### src/rtl/des_pkg.sv
// des_pkg: DES key-schedule tables, shift table, state type and rotation helpers
package des_pkg;
  typedef enum logic {IDLE, GEN} state_t;
  localparam int PC1 [56] = '{
    57, 49, 41, 33, 25, 17,  9,
     1, 58, 50, 42, 34, 26, 18,
    10,  2, 59, 51, 43, 35, 27,
    19, 11,  3, 60, 52, 44, 36,
    63, 55, 47, 39, 31, 23, 15,
     7, 62, 54, 46, 38, 30, 22,
    14,  6, 61, 53, 45, 37, 29,
    21, 13,  5, 28, 20, 12,  4
  };
  localparam int PC2 [48] = '{
    14, 17, 11, 24,  1,  5,
     3, 28, 15,  6, 21, 10,
    23, 19, 12,  4, 26,  8,
    16,  7, 27, 20, 13,  2,
    41, 52, 31, 37, 47, 55,
    30, 40, 51, 45, 33, 48,
    44, 49, 39, 56, 34, 53,
    46, 42, 50, 36, 29, 32
  };
  localparam int S [16] = '{1, 1, 2, 2, 2, 2, 2, 2, 1, 2, 2, 2, 2, 2, 2, 1};
  function automatic logic [27:0] rotl(input logic [27:0] x, input logic two);
    return two ? {x[25:0], x[27:26]} : {x[26:0], x[27]};
  endfunction
  function automatic logic [27:0] rotr(input logic [27:0] x, input logic two);
    return two ? {x[1:0], x[27:2]} : {x[0], x[27:1]};
  endfunction
endpackage

### src/rtl/des_pc1.sv
// des_pc1: permuted choice 1, 64-bit key to C||D with CD bit 1 at the MSB
module des_pc1
  import des_pkg::*;
(
  input  logic [64:1] key,
  output logic [55:0] cd
);
  logic unused_parity;
  assign unused_parity = ^{key[8], key[16], key[24], key[32], key[40], key[48], key[56], key[64]};
  for (genvar i = 0; i < 56; i++) begin : g_bit
    assign cd[55-i] = key[PC1[i]];
  end
endmodule

### src/rtl/des_pc2.sv
// des_pc2: permuted choice 2, C||D (CD bit 1 at the MSB) to a 48-bit subkey
module des_pc2
  import des_pkg::*;
(
  input  logic [55:0] cd,
  output logic [48:1] subkey
);
  for (genvar i = 0; i < 48; i++) begin : g_bit
    assign subkey[i+1] = cd[56-PC2[i]];
  end
endmodule

### src/rtl/des_key_schedule.sv
// des_key_schedule: streams the 16 DES round subkeys, forward or reversed, per accepted key
module des_key_schedule
  import des_pkg::*;
#(
  parameter int PARITY_CHECK = 0
) (
  input  logic        clk,
  input  logic        rst,
  input  logic        key_valid,
  output logic        key_ready,
  input  logic [64:1] key,
  input  logic        decrypt,
  input  logic        flush,
  output logic        subkey_valid,
  input  logic        subkey_ready,
  output logic [48:1] subkey,
  output logic [3:0]  round,
  output logic        last,
  output logic        parity_err
);
  state_t state;
  logic [27:0] c, d;
  logic dec, two, even_byte;
  logic [55:0] pc1_cd;
  des_pc1 u_pc1 (.key(key), .cd(pc1_cd));
  des_pc2 u_pc2 (.cd({c, d}), .subkey(subkey));
  assign key_ready = state == IDLE;
  assign subkey_valid = state == GEN;
  assign last = subkey_valid && round == 4'd15;
  assign two = S[dec ? 4'd15 - round : round + 4'd1] == 2;
  // any key byte with an even number of ones violates DES odd parity
  always_comb begin
    even_byte = 1'b0;
    for (int k = 0; k < 8; k++) even_byte = even_byte | ~^key[8*k+1 +: 8];
  end
  // encrypt preloads C1/D1; decrypt starts from C16 = C0 and walks backwards
  always_ff @(posedge clk) begin
    if (rst) begin
      state <= IDLE;
      round <= '0;
      c <= '0;
      d <= '0;
      dec <= 1'b0;
      parity_err <= 1'b0;
    end else if (state == IDLE) begin
      if (key_valid) begin
        state <= GEN;
        round <= '0;
        dec <= decrypt;
        c <= decrypt ? pc1_cd[55:28] : rotl(pc1_cd[55:28], 1'b0);
        d <= decrypt ? pc1_cd[27:0] : rotl(pc1_cd[27:0], 1'b0);
        parity_err <= PARITY_CHECK != 0 && even_byte;
      end
    end else if (flush) begin
      state <= IDLE;
      round <= '0;
    end else if (subkey_ready) begin
      if (last) begin
        state <= IDLE;
        round <= '0;
      end else begin
        round <= round + 4'd1;
        c <= dec ? rotr(c, two) : rotl(c, two);
        d <= dec ? rotr(d, two) : rotl(d, two);
      end
    end
  end
endmodule

### config.mk
export PLATFORM = asap7
export DESIGN_NAME = des_key_schedule
export DESIGN_NICKNAME = d
export VERILOG_FILES = /design/src/rtl/des_pkg.sv /design/src/rtl/des_pc1.sv /design/src/rtl/des_pc2.sv /design/src/rtl/des_key_schedule.sv
export SDC_FILE = /design/constraint.sdc
export NUM_CORES = 1
export LEC_CHECK = 0
export ABC_CLOCK_PERIOD_IN_PS = 450
export BUFFER_PORTS_ARGS = -buffer_cell BUFx3_ASAP7_75t_R
export CORE_ASPECT_RATIO = 1.1
export CORE_MARGIN = 1.5
export CORE_UTILIZATION = 52
export CORNER = WC
export CTS_CLUSTER_SIZE = 16
export DETAILED_ROUTE_END_ITERATION = 10
export PLACE_DENSITY = 0.79
export SLEW_MARGIN = 40
export SYNTH_ARGS = -nofsm -noshare
export SYNTH_HDL_FRONTEND = slang
export SYNTH_HIERARCHICAL = 1
export SYNTH_MINIMUM_KEEP_SIZE = 0
export SYNTH_SLANG_ARGS = --single-unit
### constraint.sdc
# times in ps, capacitances in fF
create_clock -name clk -period 450 [get_ports clk]
set_input_delay 67.5 -clock clk [delete_from_list [all_inputs] [get_ports clk]]
set_output_delay 67.5 -clock clk [all_outputs]
set_load 1 [all_outputs]
==> results of run 1 <==
[worst register-to-register path, stage by stage (launching register included)]
cell and delay [ps]:
DFFHQNx1 95, BUFx3 40, OR4x1 63, AND3x2 37, AOI21x1 30, BUFx6f 40, BUFx10 48, AOI21x1 36
AOI221x1 27
[per-layer routing]
metal / global-route usage (%) / vias to the layer above
M6: 0 / 0
M7: 0 / -
M5: 3.25 / 0
M2: 21.1 / 3900
M1: - / 2854
M3: 16.7 / 500
M4: 2.54 / 86
[flip-flops by register name, summed over array words and instances, names as in the netlist]
signal	cells
round	4
c	28
subkey_valid	1
dec	1
d	28
[per-stage QoR]
stage                     total power, mW  cell area, µm²  worst slack, ps
after detailed placement            0.320            94.0             4.56
final                               0.428            96.8             8.07
after global routing                0.442            96.8            -1.60
after floorplan                     0.298            90.8            -6.98
after CTS                           0.428            96.3             3.85
after global placement              0.319            94.0             11.7
[final timing paths]
| check | startpoint | endpoint | slack [ps] | depth (start not counted) |
|---|---|---|---|---|
| hold reg to reg | d[18] | d[18] | 100 | 1 |
| setup / recovery | round[1] | c[7] | 8 | 8 |
| hold / removal | subkey_ready | subkey_valid | 26 | 4 |
| setup reg to reg | round[1] | c[7] | 8 | 8 |
[placed cells by master, fill, tap and decap left out, drive strengths merged]
cell / instances
OAI21: 3
NOR2: 4
NAND2: 7
AOI221: 47
OR3: 88
AO221: 1
OR4: 6
INV: 61
AND3: 37
TIELO: 1
BUF: 176
AOI21: 48
AND4: 4
AO21: 75
AO33: 1
AO32: 1
OR2: 3
OR5: 6
AOI211: 9
OA21: 27
OA211: 88
AND2: 56
AND5: 1
DFFHQN: 62
[power by group through the flow]
stage / registers (mW) / logic, mW / clock network [mW]
6_report: 0.163 / 0.154 / 0.111
3_3_place_gp: 0.167 / 0.152 / 0
3_5_place_dp: 0.167 / 0.154 / 0
2_1_floorplan: 0.163 / 0.135 / 0
4_1_cts: 0.162 / 0.154 / 0.112
5_1_grt: 0.164 / 0.162 / 0.117
[timing repair]
| action | CTS | global route |
|---|---|---|
| pin swaps | 0 | 2 |
| gates resized for setup | 4 | 5 |
| setup buffers | 2 | 5 |
| setup endpoints to repair | 11 | 37 |
[area by class of cell]
| type | instances | area (µm²) | area share [%] |
|---|---|---|---|
| sequential | 62 | 18.1 | 18.7 |
| inverter | 60 | 2.67 | 2.76 |
| clock inverter | 1 | 0.0729 | 0.0753 |
| multi-input combinational | 512 | 56.1 | 57.9 |
| clock buffer | 15 | 1.94 | 2.00 |
| tie | 1 | 0.0437 | 0.0452 |
| timing repair buffer | 161 | 14.9 | 15.4 |
| tap | 100 | 2.92 | 3.01 |
==> results.yml, run 1 <==
run_status:
  status: "finished, final reports clean"
sta:
  relSlewSlack_pct: 48.6
  drv_slew: 0
  rsz0062_at_grt: "true"
  max_freq_mhz: 2260
  post-route-min-period_ps: 442
  hold_viol_final: 0
  holdWs_ps: 25.8
  skew_ps: 6.43
  setup_viol: 0
  tightest_slew_ps: 164
  finalCritPeriodShare_pct: 98.2
  tns_ps: 0
setup_path:
  path_delay_family: "buffers and inverters"
  cp_max_fo: 26
  worst_ep_required_time_ps: 517
  crit_path_end_kind: "flop"
  path_cells: "BUFx3, OR4x1, AND3x2, AOI21x1, BUFx6f, BUFx10, AOI21x1, AOI221x1"
  path_class: "flop to flop"
  cp.buffers_inverters: 3
  cp_common_cell: "AOI21x1"
  crit_slowest_cell: "DFFHQNx1"
  cpPeakStageDelay_ps: 95
  startpoint_type: "flop"
  worstPathArrival_ps: 509
placement:
  dp_cells: 889
  place.gp.congestion: 0.542
  dp_hpwl_um: 1450
  io_buffers: 116
synthesis:
  yosys_warnings: 34
  avgSynthCellArea_um2: 0.110
  synth_nets: 895
  syn-instance-count: 825
  synth_area_um2: 90.8
global_route:
  grt_max_degree: 46
  grt_pass1_wl_um: 3150
  grt_usage_pct: 8.94
  grt_pass1_vias: 6411
  grt.overflow.total: 0
power_and_ir_drop:
  p_int_mw: 0.292
  vdd_drop_max_v: 0.00161
  power_frac_seq_pct: 38.0
  pwr-share-clk_pct: 26.0
  swShare_pct: 31.4
  p_sw_mw: 0.134
  power.leakage_nw: 1210
  p_comb_share_pct: 36.0
  p_per_area_nw_per_um2: 4420
run:
  drv_cap: 0
routing:
  drc: 0
  first_pass_iters: 4
  wire_per_inst_um: 2.17
  wl_m4_um: 207
  routed_via_density: 8.05
  vias: 7340
  drt-m2-wl_um: 755
  postRouteAntennaNets: 0
  wl_m3_um: 931
  drtIter0Drc: 194
  routed_wl_um: 1980
  dr.max_layer_used: "M5"
cells_and_area:
  antenna_cells: 0
  drive_gt1_share_pct: 44.2
  fin_cells: 912
  n_fill_cell: 954
  nets: 877
  final_util_pct: 57.0
  syn_to_final_growth_pct: 6.65
clocking:
  clockRootBuffer: "BUFx4"
  cts_tree: "done"
  cts_max_path_buffers: 2
  cts.sinks: 62
  clock_latency_ps: 93
  cts_max_level: 3
  holdBufCountCts: 0
  cts_buffers: 9
  clk_pin_slew_ps: 33
floorplanning:
  die_y_um: 16.9
  io_pins: 126
  die_area_um2: 263
  chipWidth_um: 15.6
  initial_core_util_pct: 53.4
  core_area_um2: 170
  row_count: 50
min_path:
  hold_path_class: "input port to flop"
Note: power is estimated with default switching activity, not from simulation.
==> run 2: changes to the inputs <==
--- a/config.mk
+++ b/config.mk
@@ -5,15 +5,16 @@
 export SDC_FILE = /design/constraint.sdc
 export NUM_CORES = 1
 export LEC_CHECK = 0
-export ABC_CLOCK_PERIOD_IN_PS = 450
+export ABC_CLOCK_PERIOD_IN_PS = 570
 export BUFFER_PORTS_ARGS = -buffer_cell BUFx3_ASAP7_75t_R
 export CORE_ASPECT_RATIO = 1.1
 export CORE_MARGIN = 1.5
-export CORE_UTILIZATION = 52
+export CORE_UTILIZATION = 58
 export CORNER = WC
 export CTS_CLUSTER_SIZE = 16
 export DETAILED_ROUTE_END_ITERATION = 10
-export PLACE_DENSITY = 0.79
+export PLACE_DENSITY = 0.83
+export REMOVE_ABC_BUFFERS = 1
 export SLEW_MARGIN = 40
 export SYNTH_ARGS = -nofsm -noshare
 export SYNTH_HDL_FRONTEND = slang
==> constraint.sdc (replaced) <==
# times in ps, capacitances in fF
create_clock -name clk -period 570 [get_ports clk]
set_input_delay 85.5 -clock clk [delete_from_list [all_inputs] [get_ports clk]]
set_output_delay 85.5 -clock clk [all_outputs]
set_load 1 [all_outputs]
==> run 2 against run 1 <==
Effect of this change:
- sequential share of layout area up 0.36 points
- non-clock buffer count down 23
- sequential power down 21%
- critical endpoint is now c[3]
==> results.yml, run 2 (synthesis gave the netlist of run 1 again) <==
cells_and_area:
  final_common_cell: "BUFx3"
  multi_input_area_um2: 56.0
  final_cell_mix: "BUFx3 (118), OA211x2 (88), OR3x1 (88), AO21x1 (75), DFFHQNx1 (60)"
  antenna_cells: 0
  n_fill_cell: 850
  nets: 854
  seq_area_um2: 18.1
  reg.largest.list: "c: 28 flops, d: 28 flops, round: 4 flops"
  drive_gt1_share_pct: 42.2
  syn_to_final_growth_pct: 4.63
setup_path:
  r2r_end: "c[3]"
  worstPathArrival_ps: 601
  worst_r2r_path_depth: 8
  reg2reg_slack_ps: 31
  path_class: "flop to flop"
  startpoint_type: "flop"
  cp-startpoint: "round[1]"
  crit_path_end_kind: "flop"
  rr_startpoint: "round[1]"
  worst_ep_required_time_ps: 632
  cp_max_fo: 50
placement:
  place.gp.congestion: 0.561
  io_buffers: 116
  dp_hpwl_um: 1320
floorplanning:
  row_count: 48
  die_area_um2: 241
  die_y_um: 16.1
  io_pins: 126
  core_area_um2: 154
  initial_core_util_pct: 58.9
  chipWidth_um: 14.9
sta:
  setup_viol: 0
  finalCritPeriodShare_pct: 94.6
  post-route-min-period_ps: 539
  holdWs_ps: 40.4
  drv_slew: 0
  rsz0062_at_grt: "false"
  relSlewSlack_pct: 44.5
  max_freq_mhz: 1850
  tns_ps: 0
  hold_viol_final: 0
  skew_ps: 5.91
  tightest_slew_ps: 178
routing:
  routed_wl_um: 1930
  vias: 7255
  wire_per_inst_um: 2.18
  drtIter0Drc: 143
  routed_via_density: 8.20
  drc: 0
  postRouteAntennaNets: 0
  first_pass_iters: 4
clocking:
  cts_max_level: 3
  cts_tree: "done"
  clockRootBuffer: "BUFx4"
  postCtsSetupBuffers: 0
  cts_max_path_buffers: 2
  holdBufCountCts: 0
  cts.sinks: 62
  cts_buffers: 9
  clk_pin_slew_ps: 34
  clock_latency_ps: 90
  cts_resized: 0
min_path:
  whs_path_depth: 2
  hold_end: "d[12]"
  hold_path_class: "input port to flop"
  hold_path.startpoint: "rst"
power_and_ir_drop:
  p_total_mw: 0.325
  p_per_area_nw_per_um2: 3420
  vdd_drop_max_v: 0.00143
  power.leakage_nw: 1170
global_route:
  grt_pass1_wl_um: 3140
  grt_usage_pct: 9.45
  grt.overflow.total: 0
  grt_pass1_vias: 6559
  grt_max_degree: 113
run_status:
  status: "finished, final reports clean"
run:
  drv_cap: 0
[run 2: worst max-delay path: stages, from the launching register on]
cell      delay, ps
DFFHQNx1        112
AOI211x1         65
NOR2x1           35
BUFx6f           43
BUFx16f          42
BUFx16f          52
OA211x2          58
OR3x1            48
AOI221x1         27
[run 2: metrics by stage]
step	instance area, µm²	cells	worst slack (ps)	util [%]
4_1_cts	93.2	879	69.6	60.5
5_1_grt	95.0	885	31.3	61.7
3_3_place_gp	91.5	863	79.6	59.4
3_5_place_dp	91.5	863	73.1	59.4
6_report	95.0	885	30.5	61.7
2_1_floorplan	76.7	635	-1646	-
[run 2: report_power, final]
group | leakage, nW | switching, mW | internal (mW) | total, mW
Sequential | 176 | 0.0135 | 0.114 | 0.128
Clock | 26.6 | 0.0368 | 0.0381 | 0.0749
Combinational | 970 | 0.0544 | 0.0670 | 0.122
Total | 1170 | 0.105 | 0.219 | 0.325
[run 2: how the worst max path moves through the flow]
stage	end	slack [ps]	cells past startpoint
floorplan	d[22]	-1646	3
global placement	c[25]	80	6
detailed placement	c[25]	73	6
CTS	c[3]	70	6
global route	c[3]	31	8
finish	c[3]	31	8
[run 2: routing by layer]
layer / up-vias / global-route usage, % / routed length (µm)
M3: 624 / 18.2 / 908
M7: - / 0 / 0
M2: 3750 / 22.4 / 708
M6: 0 / 0 / 0
M5: 0 / 3.17 / 82
M4: 73 / 2.00 / 233
M1: 2808 / - / -
[run 2: final cells by class]
cell class | instances | area share (%)
multi-input combinational | 512 | 59.0
sequential | 62 | 19.1
timing repair buffer | 138 | 14.4
tap | 96 | 2.95
inverter | 60 | 2.79
clock buffer | 16 | 1.73
tie | 1 | 0.0461
==> run 3: changes to the inputs <==
--- a/config.mk
+++ b/config.mk
@@ -6,14 +6,15 @@
 export NUM_CORES = 1
 export LEC_CHECK = 0
 export ABC_CLOCK_PERIOD_IN_PS = 570
-export BUFFER_PORTS_ARGS = -buffer_cell BUFx3_ASAP7_75t_R
 export CORE_ASPECT_RATIO = 1.1
 export CORE_MARGIN = 1.5
 export CORE_UTILIZATION = 58
 export CORNER = WC
 export CTS_CLUSTER_SIZE = 16
 export DETAILED_ROUTE_END_ITERATION = 10
-export PLACE_DENSITY = 0.83
+export DONT_BUFFER_PORTS = 1
+export PLACE_DENSITY = 0.76
+export RECOVER_POWER = 100
 export REMOVE_ABC_BUFFERS = 1
 export SLEW_MARGIN = 40
 export SYNTH_ARGS = -nofsm -noshare
==> run 3 against run 2 <==
Effect of this change:
- the run now ends with slew limit unresolved
- largest cell class unchanged
- sequential power barely moved
- clock skew up 2.0 ps
- critical path depth fell by 2
- critical endpoint is now d[21]
- non-clock buffer count shrank 119
- critical path type unchanged
- power fell by 2.1%
==> results.yml, run 3 (synthesis gave the netlist of run 1 again) <==
setup_path:
  crit_slowest_cell: "DFFHQNx1"
  rr_startpoint: "round[0]"
  cpPeakStageDelay_ps: 113
  r2r_end: "d[21]"
  cp_max_fo: 49
  reg2reg_slack_ps: 37
  startpoint_type: "flop"
  worst_r2r_path_depth: 6
  path_class: "flop to flop"
  path_cells: "OR4x1, AND3x1, AOI21x1, BUFx5, AOI21x1, AOI221x1"
  worst_ep_required_time_ps: 636
  cp.buffers_inverters: 1
  worstPathArrival_ps: 599
  crit_path_end_kind: "flop"
  path_delay_family: "simple AND/OR/NAND/NOR gates"
  cp_common_cell: "AOI21x1"
global_route:
  grt_usage_pct: 9.37
  grt_pass1_wl_um: 3070
  grt_max_degree: 113
  grt_pass1_vias: 5959
  grt.overflow.total: 0
sta:
  holdWs_ps: 5.46
  setup_viol: 0
  drv_slew: 72
  finalCritPeriodShare_pct: 93.5
  max_freq_mhz: 1880
  rsz0062_at_grt: "false"
  tightest_slew_ps: 343
  relSlewSlack_pct: -7.20
  fin_ws_ps: 37.0
  skew_ps: 7.87
  tns_ps: 0
  post-route-min-period_ps: 533
  hold_viol_final: 0
power_and_ir_drop:
  p_total_mw: 0.318
  power.leakage_nw: 975
  p_per_area_nw_per_um2: 3750
  vdd_drop_max_v: 0.00116
placement:
  post-place-ws_ps: 57.6
  dp_cells: 742
  placed_cell_area_um2: 80.9
  dp_hpwl_um: 1240
  io_buffers: 0
  place.gp.congestion: 0.531
floorplanning:
  die_area_um2: 241
  initial_core_util_pct: 58.9
  chipWidth_um: 14.9
  core_area_um2: 154
  row_count: 48
  io_pins: 126
  die_y_um: 16.1
cells_and_area:
  nets: 735
  drive_gt1_share_pct: 31.9
  final_util_pct: 55.1
  antenna_cells: 0
  fin_cells: 766
  syn_to_final_growth_pct: -6.57
  final_cell_mix: "OA211x2 (88), OR3x1 (88), AO21x1 (75), DFFHQNx1 (60), INVx1 (58)"
  reg.largest.list: "c: 28 flops, d: 28 flops, round: 4 flops"
  postLayoutCellArea_um2: 84.8
routing:
  routed_via_density: 9.11
  wire_per_inst_um: 2.55
  vias: 6976
  routed_wl_um: 1950
  drtIter0Drc: 261
  postRouteAntennaNets: 0
  drt-m2-wl_um: 727
  drc: 0
  wl_m3_um: 885
  wl_m4_um: 244
  first_pass_iters: 4
run:
  drv_cap: 0
run_status:
  violations: "slew limit"
  status: "finished with violations"
min_path:
  hold_end: "d[23]"
  hold_path_class: "input port to flop"
  hold_path.startpoint: "rst"
  whs_path_depth: 2
clocking:
  cts_tree: "done"
  cts_max_level: 3
  clock_latency_ps: 92
  clockRootBuffer: "BUFx4"
  clk_pin_slew_ps: 33
  cts.sinks: 62
  cts_buffers: 9
  cts_max_path_buffers: 2
-- run 3: cell count changes in the layout (fill, tap and decap cells not counted), sizes merged --
| cell | change |
|---|---|
| BUF | -119 |
-- run 3: worst max path at each step --
stage          slack, ps  cells after the start    startpoint     to
4_1_cts               55                      6      round[1]   d[1]
2_1_floorplan      -1646                      3  subkey_valid  d[22]
3_3_place_gp          63                      6      round[1]   d[1]
6_report              37                      6      round[0]  d[21]
5_1_grt               29                      6      round[0]   d[1]
3_5_place_dp          58                      6      round[1]   d[1]
-- run 3: timing repair --
item                       CTS  global route
hold buffers                 1             1
setup endpoints to repair    0             0
setup buffers                0             0
hold endpoints to repair    46             1
-- run 3: area by class of cell --
type / count / area [µm²]
Clock buffer: 16 / 2.08
Fill cell: 809 / 69.2
Inverter: 60 / 2.67
Multi-Input combinational cell: 512 / 56.0
Sequential cell: 62 / 18.1
Tap cell: 96 / 2.80
Tie cell: 1 / 0.0437
Timing Repair Buffer: 19 / 3.06
-- run 3: routing by layer --
layer  share of wire (%)  track usage [%]  vias up
M1                     -                -     2570
M2                    37             21.9     3809
M3                    45             17.2      519
M4                    13             3.67       78
M5                   4.8             3.02        0
M6                     0                0        0
M7                     0                0        -
-- run 3: power breakdown --
part           leakage, nW  internal [mW]  switching, mW
logic                  762         0.0512         0.0476
clock network         37.5         0.0525         0.0382
registers              176          0.114         0.0136
total                  975          0.218         0.0994
